`config.mk`:
```
export PLATFORM = ihp-sg13g2
export DESIGN_NAME = pipeline_ctrl
export DESIGN_NICKNAME = d
export VERILOG_FILES = /design/src/rtl/pipeline_ctrl.sv
export SDC_FILE = /design/constraint.sdc
export NUM_CORES = 1
export LEC_CHECK = 0
export BUFFER_PORTS_ARGS = -buffer_cell sg13g2_buf_2
export CORE_MARGIN = 17
export CORE_UTILIZATION = 54
export DETAILED_ROUTE_END_ITERATION = 12
export PLACE_DENSITY = 0.81
export RECOVER_POWER = 100
export SETUP_SLACK_MARGIN = 0.15
export SLEW_MARGIN = 20
export SYNTH_ARGS = -nofsm -noshare
export SYNTH_HDL_FRONTEND = slang
export SYNTH_SLANG_ARGS = --single-unit
```
`constraint.sdc`:
```
create_clock -name clk -period 1.7 [get_ports clk]
set_clock_uncertainty 0.15 [all_clocks]
set_input_delay 0.085 -clock clk [delete_from_list [all_inputs] [get_ports clk]]
set_output_delay 0.085 -clock clk [all_outputs]
set_load 0.05 [all_outputs]
```
`src/rtl/pipeline_ctrl.sv`:
```
// pipeline_ctrl: stall/flush/valid controller for the in-order LC-3b pipeline.
// Produces the per-stage pipe-register load enables, the PC load and the
// branch redirect, tracks which stages hold real instructions, and keeps
// saturating counters of freeze cycles and taken-branch flushes.
module pipeline_ctrl #(
    parameter int STAGES    = 5,
    parameter int MEM_STAGE = 3,
    parameter int CNT_WIDTH = 16
) (
    input  logic                 clk,
    input  logic                 reset,
    input  logic                 i_mem_resp,
    input  logic                 d_mem_req,
    input  logic                 d_mem_resp,
    input  logic                 load_hazard,
    input  logic                 br_taken,
    input  logic                 cnt_clear,
    output logic                 load_pc,
    output logic                 redirect,
    output logic [STAGES-2:0]    load_reg,
    output logic [STAGES-1:0]    stage_valid,
    output logic [CNT_WIDTH-1:0] stall_count,
    output logic [CNT_WIDTH-1:0] flush_count
);

    localparam int FW = $clog2(STAGES);

    // Valid bits of stages 1..STAGES-1; fetch (stage 0) is always valid
    // outside reset, so it has no storage.
    logic [STAGES-1:1] v;
    logic [STAGES-1:1] v_next;
    logic [STAGES-1:0] v_in;

    logic          dstall;
    logic          freeze;
    logic [FW-1:0] freeze_pt;
    logic          br_take;

    // Pick the single freeze point; the deepest stalled stage wins so that
    // a D-cache wait swallows any hazard or I-miss behind it.
    always_comb begin
        dstall    = v[MEM_STAGE] & d_mem_req & ~d_mem_resp;
        freeze    = 1'b1;
        freeze_pt = '0;
        if (dstall) begin
            freeze_pt = FW'(MEM_STAGE);
        end else if (v[1] & load_hazard) begin
            freeze_pt = FW'(1);
        end else if (!i_mem_resp) begin
            freeze_pt = '0;
        end else begin
            freeze = 1'b0;
        end
        br_take = br_taken & v[MEM_STAGE] & ~dstall;
    end

    // Control outputs: registers at or past the freeze point keep moving
    // (the one at the freeze point captures a bubble); all silenced in reset.
    always_comb begin
        load_reg = '0;
        for (int k = 0; k < STAGES - 1; k++) begin
            load_reg[k] = ~freeze | (k >= int'(freeze_pt));
        end
        load_pc     = ~freeze | br_take;
        redirect    = br_take;
        stage_valid = {v, 1'b1};
        if (reset) begin
            load_reg    = '0;
            load_pc     = 1'b0;
            redirect    = 1'b0;
            stage_valid = '0;
        end
    end

    // Next valid vector: shift past the freeze point, bubble into the stage
    // right after it, hold before it; a taken branch squashes the wrong path
    // younger than itself while the branch itself moves on.
    always_comb begin
        v_in   = {v, 1'b1};
        v_next = v;
        for (int k = 1; k < STAGES; k++) begin
            if (!freeze || (k - 1 > int'(freeze_pt))) begin
                v_next[k] = v_in[k-1];
            end else if (k - 1 == int'(freeze_pt)) begin
                v_next[k] = 1'b0;
            end else begin
                v_next[k] = v[k];
            end
        end
        if (br_take) begin
            for (int k = 1; k <= MEM_STAGE; k++) begin
                v_next[k] = 1'b0;
            end
            v_next[MEM_STAGE+1] = 1'b1;
        end
    end

    // State update: valid bits plus saturating counters, clear beats count.
    always_ff @(posedge clk) begin
        if (reset) begin
            v           <= '0;
            stall_count <= '0;
            flush_count <= '0;
        end else begin
            v <= v_next;
            if (cnt_clear) begin
                stall_count <= '0;
                flush_count <= '0;
            end else begin
                if (freeze && (stall_count != {CNT_WIDTH{1'b1}})) begin
                    stall_count <= stall_count + 1'b1;
                end
                if (br_take && (flush_count != {CNT_WIDTH{1'b1}})) begin
                    flush_count <= flush_count + 1'b1;
                end
            end
        end
    end

endmodule

```
==> results_dict.tcl, run 1 <==
set metrics [dict create \
    setup_tns_ns 0 \
    metal4_wirelength_um 71 \
    overflow 0 \
    tritoncts "built" \
    seq_power_share_pct 70.6 \
    end_kind "flop" \
    fin_util_pct 71.9 \
    startpoint "stall_count[2]" \
    worstHoldPathType "input pin to flop" \
    power.net_switching_uw 257 \
    status "finished, final reports clean" \
    fill_cells 322 \
    cts_inserted_buffers 9 \
    antenna_left 0 \
    power_frac_clock_pct 24.3 \
    dr_total_vias 1726 \
    drt_iter0_drc 61 \
    hold_violations 0 \
    comb_power_share_pct 5.1 \
    grt_pass1_vias 1720 \
    dieHeight_um 115 \
    maxSlewViolCount 0 \
    die_area_mm2 0.0133 \
    worstPathArrival_ns 1.37 \
    worstReg2RegStart "stall_count[2]" \
    die_w_um 115 \
    crit_type "flop to flop" \
    max_slew_margin_pct 86.8 \
    fin_nets 333 \
    viasPerCell 5.28 \
    tapCellCount 0 \
    fin_area_mm2 0.00439 \
    layout_min_cycle_time_ns 1.42 \
    syn_inst 224 \
    syn_avg_cell_area_um2 15.9 \
    htreeDepth 3 \
    initial_core_util_pct 58.4 \
    dp_hpwl_mm 4.99 \
    clock_sinks 36 \
    crit_chain "nand4_1, buf_1, or4_1, nor3_1, and3_1, nor3_1" \
    coreArea_mm2 0.00610 \
    setup_viol 0 \
    power-per-cell-area_mw_per_mm2 372 \
    place_area_mm2 0.00423 \
    grt_pass1_wl_mm 10.1 \
    clk_path_buf_depth 2 \
    rsz0062_at_grt "no" \
    syn_to_final_growth_pct 23.3 \
    grt_max_degree 9 \
    gp_congestion 0.504 \
    maxCapViolations 0 \
    fp-row-count 20 \
    p_int_uw 1380 \
    crit_top_cell "nor3_1" \
    critPathMaxStageDelay_ns 0.27 \
    wl_per_cell_um 19.5 \
    portBuffers 50 \
    grt_use_total_pct 7.03 \
    crit_fanout 7 \
    yosysSeqAreaShare_pct 49.6 \
    synth.distinct_cells 32 \
    cp-start-kind "flop" \
    worst_pin_slew_ns 0.330 \
    crit_slowest_cell "or4_1" \
    dr.pass1.iters 4 \
    ys_ff_latch 36 \
    wl_metal3_mm 2.59 \
    antenna_found_initial 0 \
    min_from "br_taken" \
    routed_wl_mm 6.38 \
    clk_pin_slew_ns 0.04 \
    swShare_pct 15.7 \
    period_share_pct 83.7 \
    ys.warnings.count 1 \
    clkLatencyLatePin_ns 0.22 \
    max-vdd-ir-drop_v 0.00305 \
    fmax_mhz 703 \
    ios 51 \
    num_antenna_cells 0 \
    p_leak_uw 0.119 \
    cts-root-buf "buf_4" \
    cts_resized 0 \
    drc 0 \
    drv_fanout 0 \
    metal2Wirelength_mm 3.73 \
    syn_area_mm2 0.00356 \
    layout-drive-gt1-share_pct 5.20 \
    holdWs_ns 0.0393 \
    worstPathRequired_ns 1.65 \
]
-- synth_stat cells, drive strengths merged --
cell | count | area (µm²)
inv | 11 | 59.9
nand4 | 7 | 76.2
nand3b | 3 | 38.1
nand2b | 3 | 27.2
tiehi | 1 | 7.26
nor2 | 29 | 210
or2 | 4 | 38.1
a21oi | 17 | 154
or3 | 2 | 25.4
xor2 | 1 | 14.5
nand2 | 13 | 94.3
nand3 | 8 | 72.6
a21o | 1 | 12.7
o21ai | 8 | 72.6
and4 | 5 | 72.6
xnor2 | 11 | 160
nor3 | 19 | 180
a22oi | 1 | 10.8
and2 | 11 | 99.8
dfrbpq | 36 | 1760
mux2 | 2 | 36.3
buf | 11 | 98.0
a221oi | 1 | 14.5
nor2b | 6 | 54.4
or4 | 1 | 14.5
nor4 | 7 | 87.1
and3 | 5 | 63.5
-- registers in the layout, summed over array words and instances, names as in the netlist --
name	cells
flush_count	16
stall_count	16
v	4
-- what timing repair did --
action	in CTS	in global routing
setup buffers	0	4
hold buffers	4	0
endpoints found under the setup margin	0	8
endpoints found under the hold margin	5	0
-- kinds of logic (layout without fill, tap and decap cells) --
group           after synthesis  after routing  share of synthesized area, %
buf+inv                      22             90                          4.44
simple gates                123            123                          32.4
flops                        36             36                          49.6
other cells                   1             36                         0.204
compound gates               28             28                          7.44
mux                           2              2                          1.02
xor+xnor                     12             12                          4.90
-- cell usage in the layout (no fill, tap or decap), drive strengths merged, types with 3 or more instances in the layout --
master	n
xnor2	11
nor2b	6
and2	11
nor2	29
nor4	7
buf	71
and3	5
nand3	8
a21oi	17
o21ai	8
nand2	13
inv	15
dfrbpq	36
and4	5
nand3b	3
or2	4
dlygate4sd3	4
nor3	19
nand2b	3
tiehi	36
nand4	7
-- critical path, delay by kind of cell (launching register included) --
kind / cells / cell delay, ns
and+or+nand+nor: 5 / 0.79
buffers and inverters: 1 / 0.12
DFF: 1 / 0.25
-- layout make-up --
type	count	area [µm²]	share of cell area (%)
multi-input cells	165	1620	37.0
flip-flops and latches	36	1760	40.2
repair buffers	66	526	12.0
clock buffers	9	131	2.98
clock inverters	4	21.8	0.496
tie cells	36	261	5.96
inverters	11	59.9	1.37
-- layer usage --
layer	up-vias	GRT usage (%)	part of all wire [%]
Metal5	-	0	0
Metal4	0	0	1.1
Metal3	11	10.1	41
Metal2	745	19.1	58
Metal1	970	-	-
-- power groups by stage --
stage	clock network, µW	registers, µW	logic [µW]
CTS	407	1150	84.1
floorplan	0	1170	53.3
global route	437	1150	90.5
finish	397	1150	83.0
detailed placement	0	1170	77.7
global placement	0	1170	77.1
-- metrics by stage --
stage	setup WS, ns	power [µW]	std cells
2_1_floorplan	0.213	1220	259
3_3_place_gp	0.312	1240	306
3_5_place_dp	0.281	1240	306
4_1_cts	0.265	1640	323
5_1_grt	0.174	1680	327
6_report	0.278	1630	327
-- path summary, 6_finish.rpt --
path	endpoint	slack, ns	cells past startpoint
setup reg to reg	stall_count[14]	0.28	6
hold reg to reg	v[2]	0.15	2
hold / removal	flush_count[1]	0.04	5
setup / recovery	stall_count[14]	0.28	6
Note: power is estimated with default switching activity, not from simulation.
==> run 2, diff against run 1 <==
CORE_UTILIZATION = 49   (was 54)
PLACE_DENSITY = 0.78   (was 0.81)
clock period = 1.3 ns   (was 1.7 ns; I/O delays follow)
==> results_dict.tcl, run 2 (synthesized netlist as in run 1, its figures left out) <==
set metrics [dict create \
    layout_min_cycle_time_ns 1.33 \
    worst_pin_slew_ns 0.244 \
    setup_viol 2 \
    drv_fanout 0 \
    fp-row-count 22 \
    comb_power_share_pct 6.0 \
    antenna_left 0 \
    crit_slowest_cell "or4_1" \
    dr_total_vias 2028 \
    final_cell_mix "97 x buf_1, 36 x tiehi, 28 x dfrbpq_2" \
    tritoncts "built" \
    power_frac_clock_pct 25.1 \
    seq_power_share_pct 68.9 \
    dp_hpwl_mm 5.67 \
    gp_congestion 0.481 \
    wl_per_cell_um 21.2 \
    max-vdd-ir-drop_v 0.00755 \
    grt_use_total_pct 7.96 \
    grt_pass1_wl_mm 12.3 \
    swShare_pct 16.4 \
    overflow 0 \
    antenna_found_initial 0 \
    cts_inserted_buffers 9 \
    clk_pin_slew_ns 0.04 \
    num_antenna_cells 0 \
    cts-root-buf "buf_4" \
    power-per-cell-area_mw_per_mm2 428 \
    cp-start-kind "flop" \
    fin_util_pct 73.0 \
    clkLatencyLatePin_ns 0.23 \
    rsz0062_at_grt "yes" \
    final_common_cell "buf_1" \
    die_w_um 119 \
    fin_area_mm2 0.00513 \
    place_area_mm2 0.00444 \
    reg2reg_depth 6 \
    maxSlewViolCount 0 \
    max_slew_margin_pct 90.3 \
    worstHoldPathType "input pin to flop" \
    grt_max_degree 9 \
    dp_cells 325 \
    post-place-ws_ns -0.0231 \
    coreArea_mm2 0.00703 \
    crit_chain "nand4_1, or4_1, buf_2, o21ai_1, nor2_1, mux2_1" \
    failed_checks "negative setup slack" \
    die_area_mm2 0.0142 \
    critPathMaxStageDelay_ns 0.23 \
    viasPerCell 5.30 \
    dr.pass1.iters 4 \
    clock_sinks 36 \
    hold_depth 5 \
    reg.largest.list "flush_count: 16 flops, stall_count: 16 flops, v: 4 flops" \
    fmax_mhz 753 \
    setup_ws_ns -0.0282 \
    ios 51 \
    crit_type "flop to flop" \
    drc 0 \
    maxCapViolations 0 \
    worstPathArrival_ns 1.29 \
    final_cell_count_no_fill 383 \
    clk_path_buf_depth 2 \
    end_kind "flop" \
    drt_iter0_drc 114 \
    dieHeight_um 119 \
    power.net_switching_uw 359 \
    tapCellCount 0 \
    initial_core_util_pct 50.6 \
    portBuffers 50 \
    syn_to_final_growth_pct 44.2 \
    routed_wl_mm 8.11 \
    htreeDepth 3 \
    status "complete, but fails checks" \
    p_int_uw 1830 \
    layout-drive-gt1-share_pct 24.5 \
    period_share_pct 102 \
    crit_fanout 3 \
    holdWs_ns 0.0713 \
    hold_violations 0 \
    fin_nets 387 \
    grt_pass1_vias 1994 \
    worstPathRequired_ns 1.26 \
    p_leak_uw 0.140 \
]
-- run 2: cell count changes in the layout (fill, tap and decap cells not counted), moves of 6 or more --
cell,before,now
buf_1,56,97
dfrbpq_1,36,8
dfrbpq_2,0,28
nor3_1,19,7
nor3_2,0,12
buf_2,6,16
nor2_1,29,23
nor2_2,0,6
-- run 2: what timing repair did --
action	CTS	global route
hold buffers	5	0
resized for setup	32	20
setup buffers	17	21
setup endpoints to repair	33	35
pin swaps	33	28
hold endpoints to repair	8	0
-- run 2: worst paths after layout --
check | start | endpoint | slack (ns)
worst min-delay path | d_mem_resp | flush_count[1] | 0.07
worst max register to register | stall_count[8] | stall_count[1] | -0.03
worst min register to register | v[2] | v[2] | 0.15
worst max-delay path | stall_count[8] | stall_count[1] | -0.03
-- run 2: final cells by class --
cell class / instances / area (µm²)
fillers: 352 / 1900
multi-input cells: 165 / 1830
clock buffers: 11 / 145
inverters: 11 / 59.9
flip-flops and latches: 36 / 1810
repair buffers: 120 / 1000
clock inverters: 4 / 21.8
tie cells: 36 / 261
-- run 2: per-layer routing --
layer,global-route usage (%),up-vias,wire (µm)
Metal1,-,1079,-
Metal3,11.4,37,3150
Metal5,0,-,0
Metal2,21.6,912,4750
Metal4,0,0,200
-- run 2: worst max-delay path, delay by kind of cell (launching register included) --
kind | cells | cell delay (ns)
AOI/OAI and AO/OA | 1 | 0.14
buffers and inverters | 1 | 0.09
DFF | 1 | 0.20
and+or+nand+nor | 3 | 0.48
muxes | 1 | 0.14
-- run 2: stage by stage --
step	TNS [ns]	total power [µW]
finish	-0.0310	2190
global route	-0.862	2270
CTS	-0.0114	2200
detailed placement	-0.0295	1640
global placement	0	1630
floorplan	-0.180	1600
-- run 2: power groups by stage --
stage / Sequential [µW] / Combinational [µW] / Clock, µW
2_1_floorplan: 1530 / 70.5 / 0
3_3_place_gp: 1530 / 106 / 0
3_5_place_dp: 1530 / 107 / 0
4_1_cts: 1510 / 125 / 568
5_1_grt: 1510 / 143 / 620
6_report: 1510 / 132 / 551
==> run 3, diff against run 2 <==
PLACE_DENSITY = not set   (was 0.78)
PLACE_DENSITY_LB_ADDON = 0.1   (was not set)
RECOVER_POWER = not set   (was 100)
==> results_dict.tcl, run 3 (synthesized netlist as in run 1, its figures left out) <==
set metrics [dict create \
    status "finished, final reports clean" \
    comb_power_share_pct 6.4 \
    htreeDepth 3 \
    place_area_mm2 0.00445 \
    die_area_mm2 0.0142 \
    tapCellCount 0 \
    grt_pass1_wl_mm 11.6 \
    antenna_left 0 \
    layout-drive-gt1-share_pct 37.5 \
    cts_inserted_buffers 9 \
    power.net_switching_uw 366 \
    worst_pin_slew_ns 0.320 \
    crit_type "flop to flop" \
    fin_area_mm2 0.00529 \
    swShare_pct 16.5 \
    worstPathArrival_ns 1.26 \
    dr.pass1.iters 4 \
    maxSlewViolCount 0 \
    power_frac_clock_pct 25.5 \
    worst-path-buf-inv 1 \
    maxCapViolations 0 \
    crit_family "simple AND/OR/NAND/NOR gates" \
    drv_fanout 0 \
    end_kind "flop" \
    drt_iter0_drc 96 \
    fin_util_pct 75.3 \
    dr_total_vias 1998 \
    routed_wl_mm 7.96 \
    wl_per_cell_um 20.7 \
    viasPerCell 5.20 \
    metal4_wirelength_um 336 \
    dieHeight_um 119 \
    critPathMaxStageDelay_ns 0.27 \
    clk_pin_slew_ns 0.04 \
    metal2Wirelength_mm 4.72 \
    portBuffers 50 \
    crit_slowest_cell "or4_1" \
    fp-row-count 22 \
    grt_pass1_vias 1867 \
    p_int_uw 1850 \
    setup_viol 0 \
    crit_chain "nand4_1, or4_1, buf_1, nor4_2, xnor2_1, nor2_1" \
    power-per-cell-area_mw_per_mm2 419 \
    clk_path_buf_depth 2 \
    overflow 0 \
    die_w_um 119 \
    hold_violations 0 \
    wl_metal3_mm 2.91 \
    initial_core_util_pct 50.6 \
    grt_max_degree 9 \
    p_leak_uw 0.142 \
    layout_min_cycle_time_ns 1.30 \
    grt_use_total_pct 7.46 \
    drc 0 \
    clkLatencyLatePin_ns 0.23 \
    setup_ws_ns 0.00404 \
    clock_sinks 36 \
    final_cell_mix "56 x buf_1, 55 x buf_2, 36 x tiehi" \
    post-place-ws_ns 0.00665 \
    num_antenna_cells 0 \
    cp-start-kind "flop" \
    gp_congestion 0.505 \
    max_slew_margin_pct 87.2 \
    max-vdd-ir-drop_v 0.00336 \
    ios 51 \
    rsz0062_at_grt "yes" \
    crit_fanout 6 \
    fin_nets 387 \
    fmax_mhz 772 \
    period_share_pct 99.7 \
    final_common_cell "buf_1" \
    antenna_found_initial 0 \
    cts-root-buf "buf_4" \
    seq_power_share_pct 68.1 \
    worstPathRequired_ns 1.27 \
    worstHoldPathType "input pin to flop" \
    coreArea_mm2 0.00703 \
    syn_to_final_growth_pct 48.7 \
    dp_hpwl_mm 5.35 \
    tritoncts "built" \
    reg.largest.list "flush_count: 16 flops, stall_count: 16 flops, v: 4 flops" \
]
[run 3: cell type report]
class | instances | area [µm²]
Clock inverter | 4 | 21.8
Fill cell | 318 | 1730
Multi-Input combinational cell | 165 | 1860
Clock buffer | 12 | 152
Sequential cell | 36 | 1810
Inverter | 11 | 59.9
Timing Repair Buffer | 120 | 1120
Tie cell | 36 | 261
[run 3: power groups by stage]
stage / Sequential [µW] / Clock [µW] / Combinational [µW]
6_report: 1510 / 564 / 143
5_1_grt: 1510 / 636 / 153
2_1_floorplan: 1530 / 0 / 70.5
3_3_place_gp: 1530 / 0 / 108
3_5_place_dp: 1530 / 0 / 109
4_1_cts: 1510 / 577 / 126
[run 3: timing repair]
action,4_1_cts,5_1_grt
setup endpoints to repair,32,35
pin swaps,29,26
setup buffers,18,20
resized for setup,30,30
hold endpoints to repair,8,0
hold buffers,4,0
[run 3: path summary, 6_finish.rpt]
kind                        from  slack [ns]         endpoint  depth (start not counted)
hold / removal             reset       0.009   flush_count[2]                          3
setup / recovery  stall_count[4]       0.004  stall_count[11]                          6
hold reg to reg             v[2]        0.15             v[2]                          2
setup reg to reg  stall_count[4]       0.004  stall_count[11]                          6
[run 3: per-stage QoR]
| step | power (µW) | std cells | hold slack [ns] | TNS, ns |
|---|---|---|---|---|
| floorplan | 1600 | 259 | 0.0434 | -0.180 |
| CTS | 2210 | 364 | 0.00553 | 0 |
| finish | 2220 | 384 | 0.00881 | 0 |
| global placement | 1640 | 326 | 0.134 | 0 |
| global route | 2300 | 384 | 0.0178 | -0.589 |
| detailed placement | 1640 | 326 | 0.138 | 0 |
[run 3: worst min-delay path: stages]
cell,delay (ns)
buf_2,0.06
or2_1,0.17
a21oi_1,0.06
[run 3: layer usage]
layer | vias to the layer above | track usage (%) | part of all wire (%)
Metal1 | 1082 | - | -
Metal2 | 862 | 20.5 | 59
Metal3 | 54 | 10.2 | 37
Metal4 | 0 | 0.470 | 4.2
Metal5 | - | 0 | 0
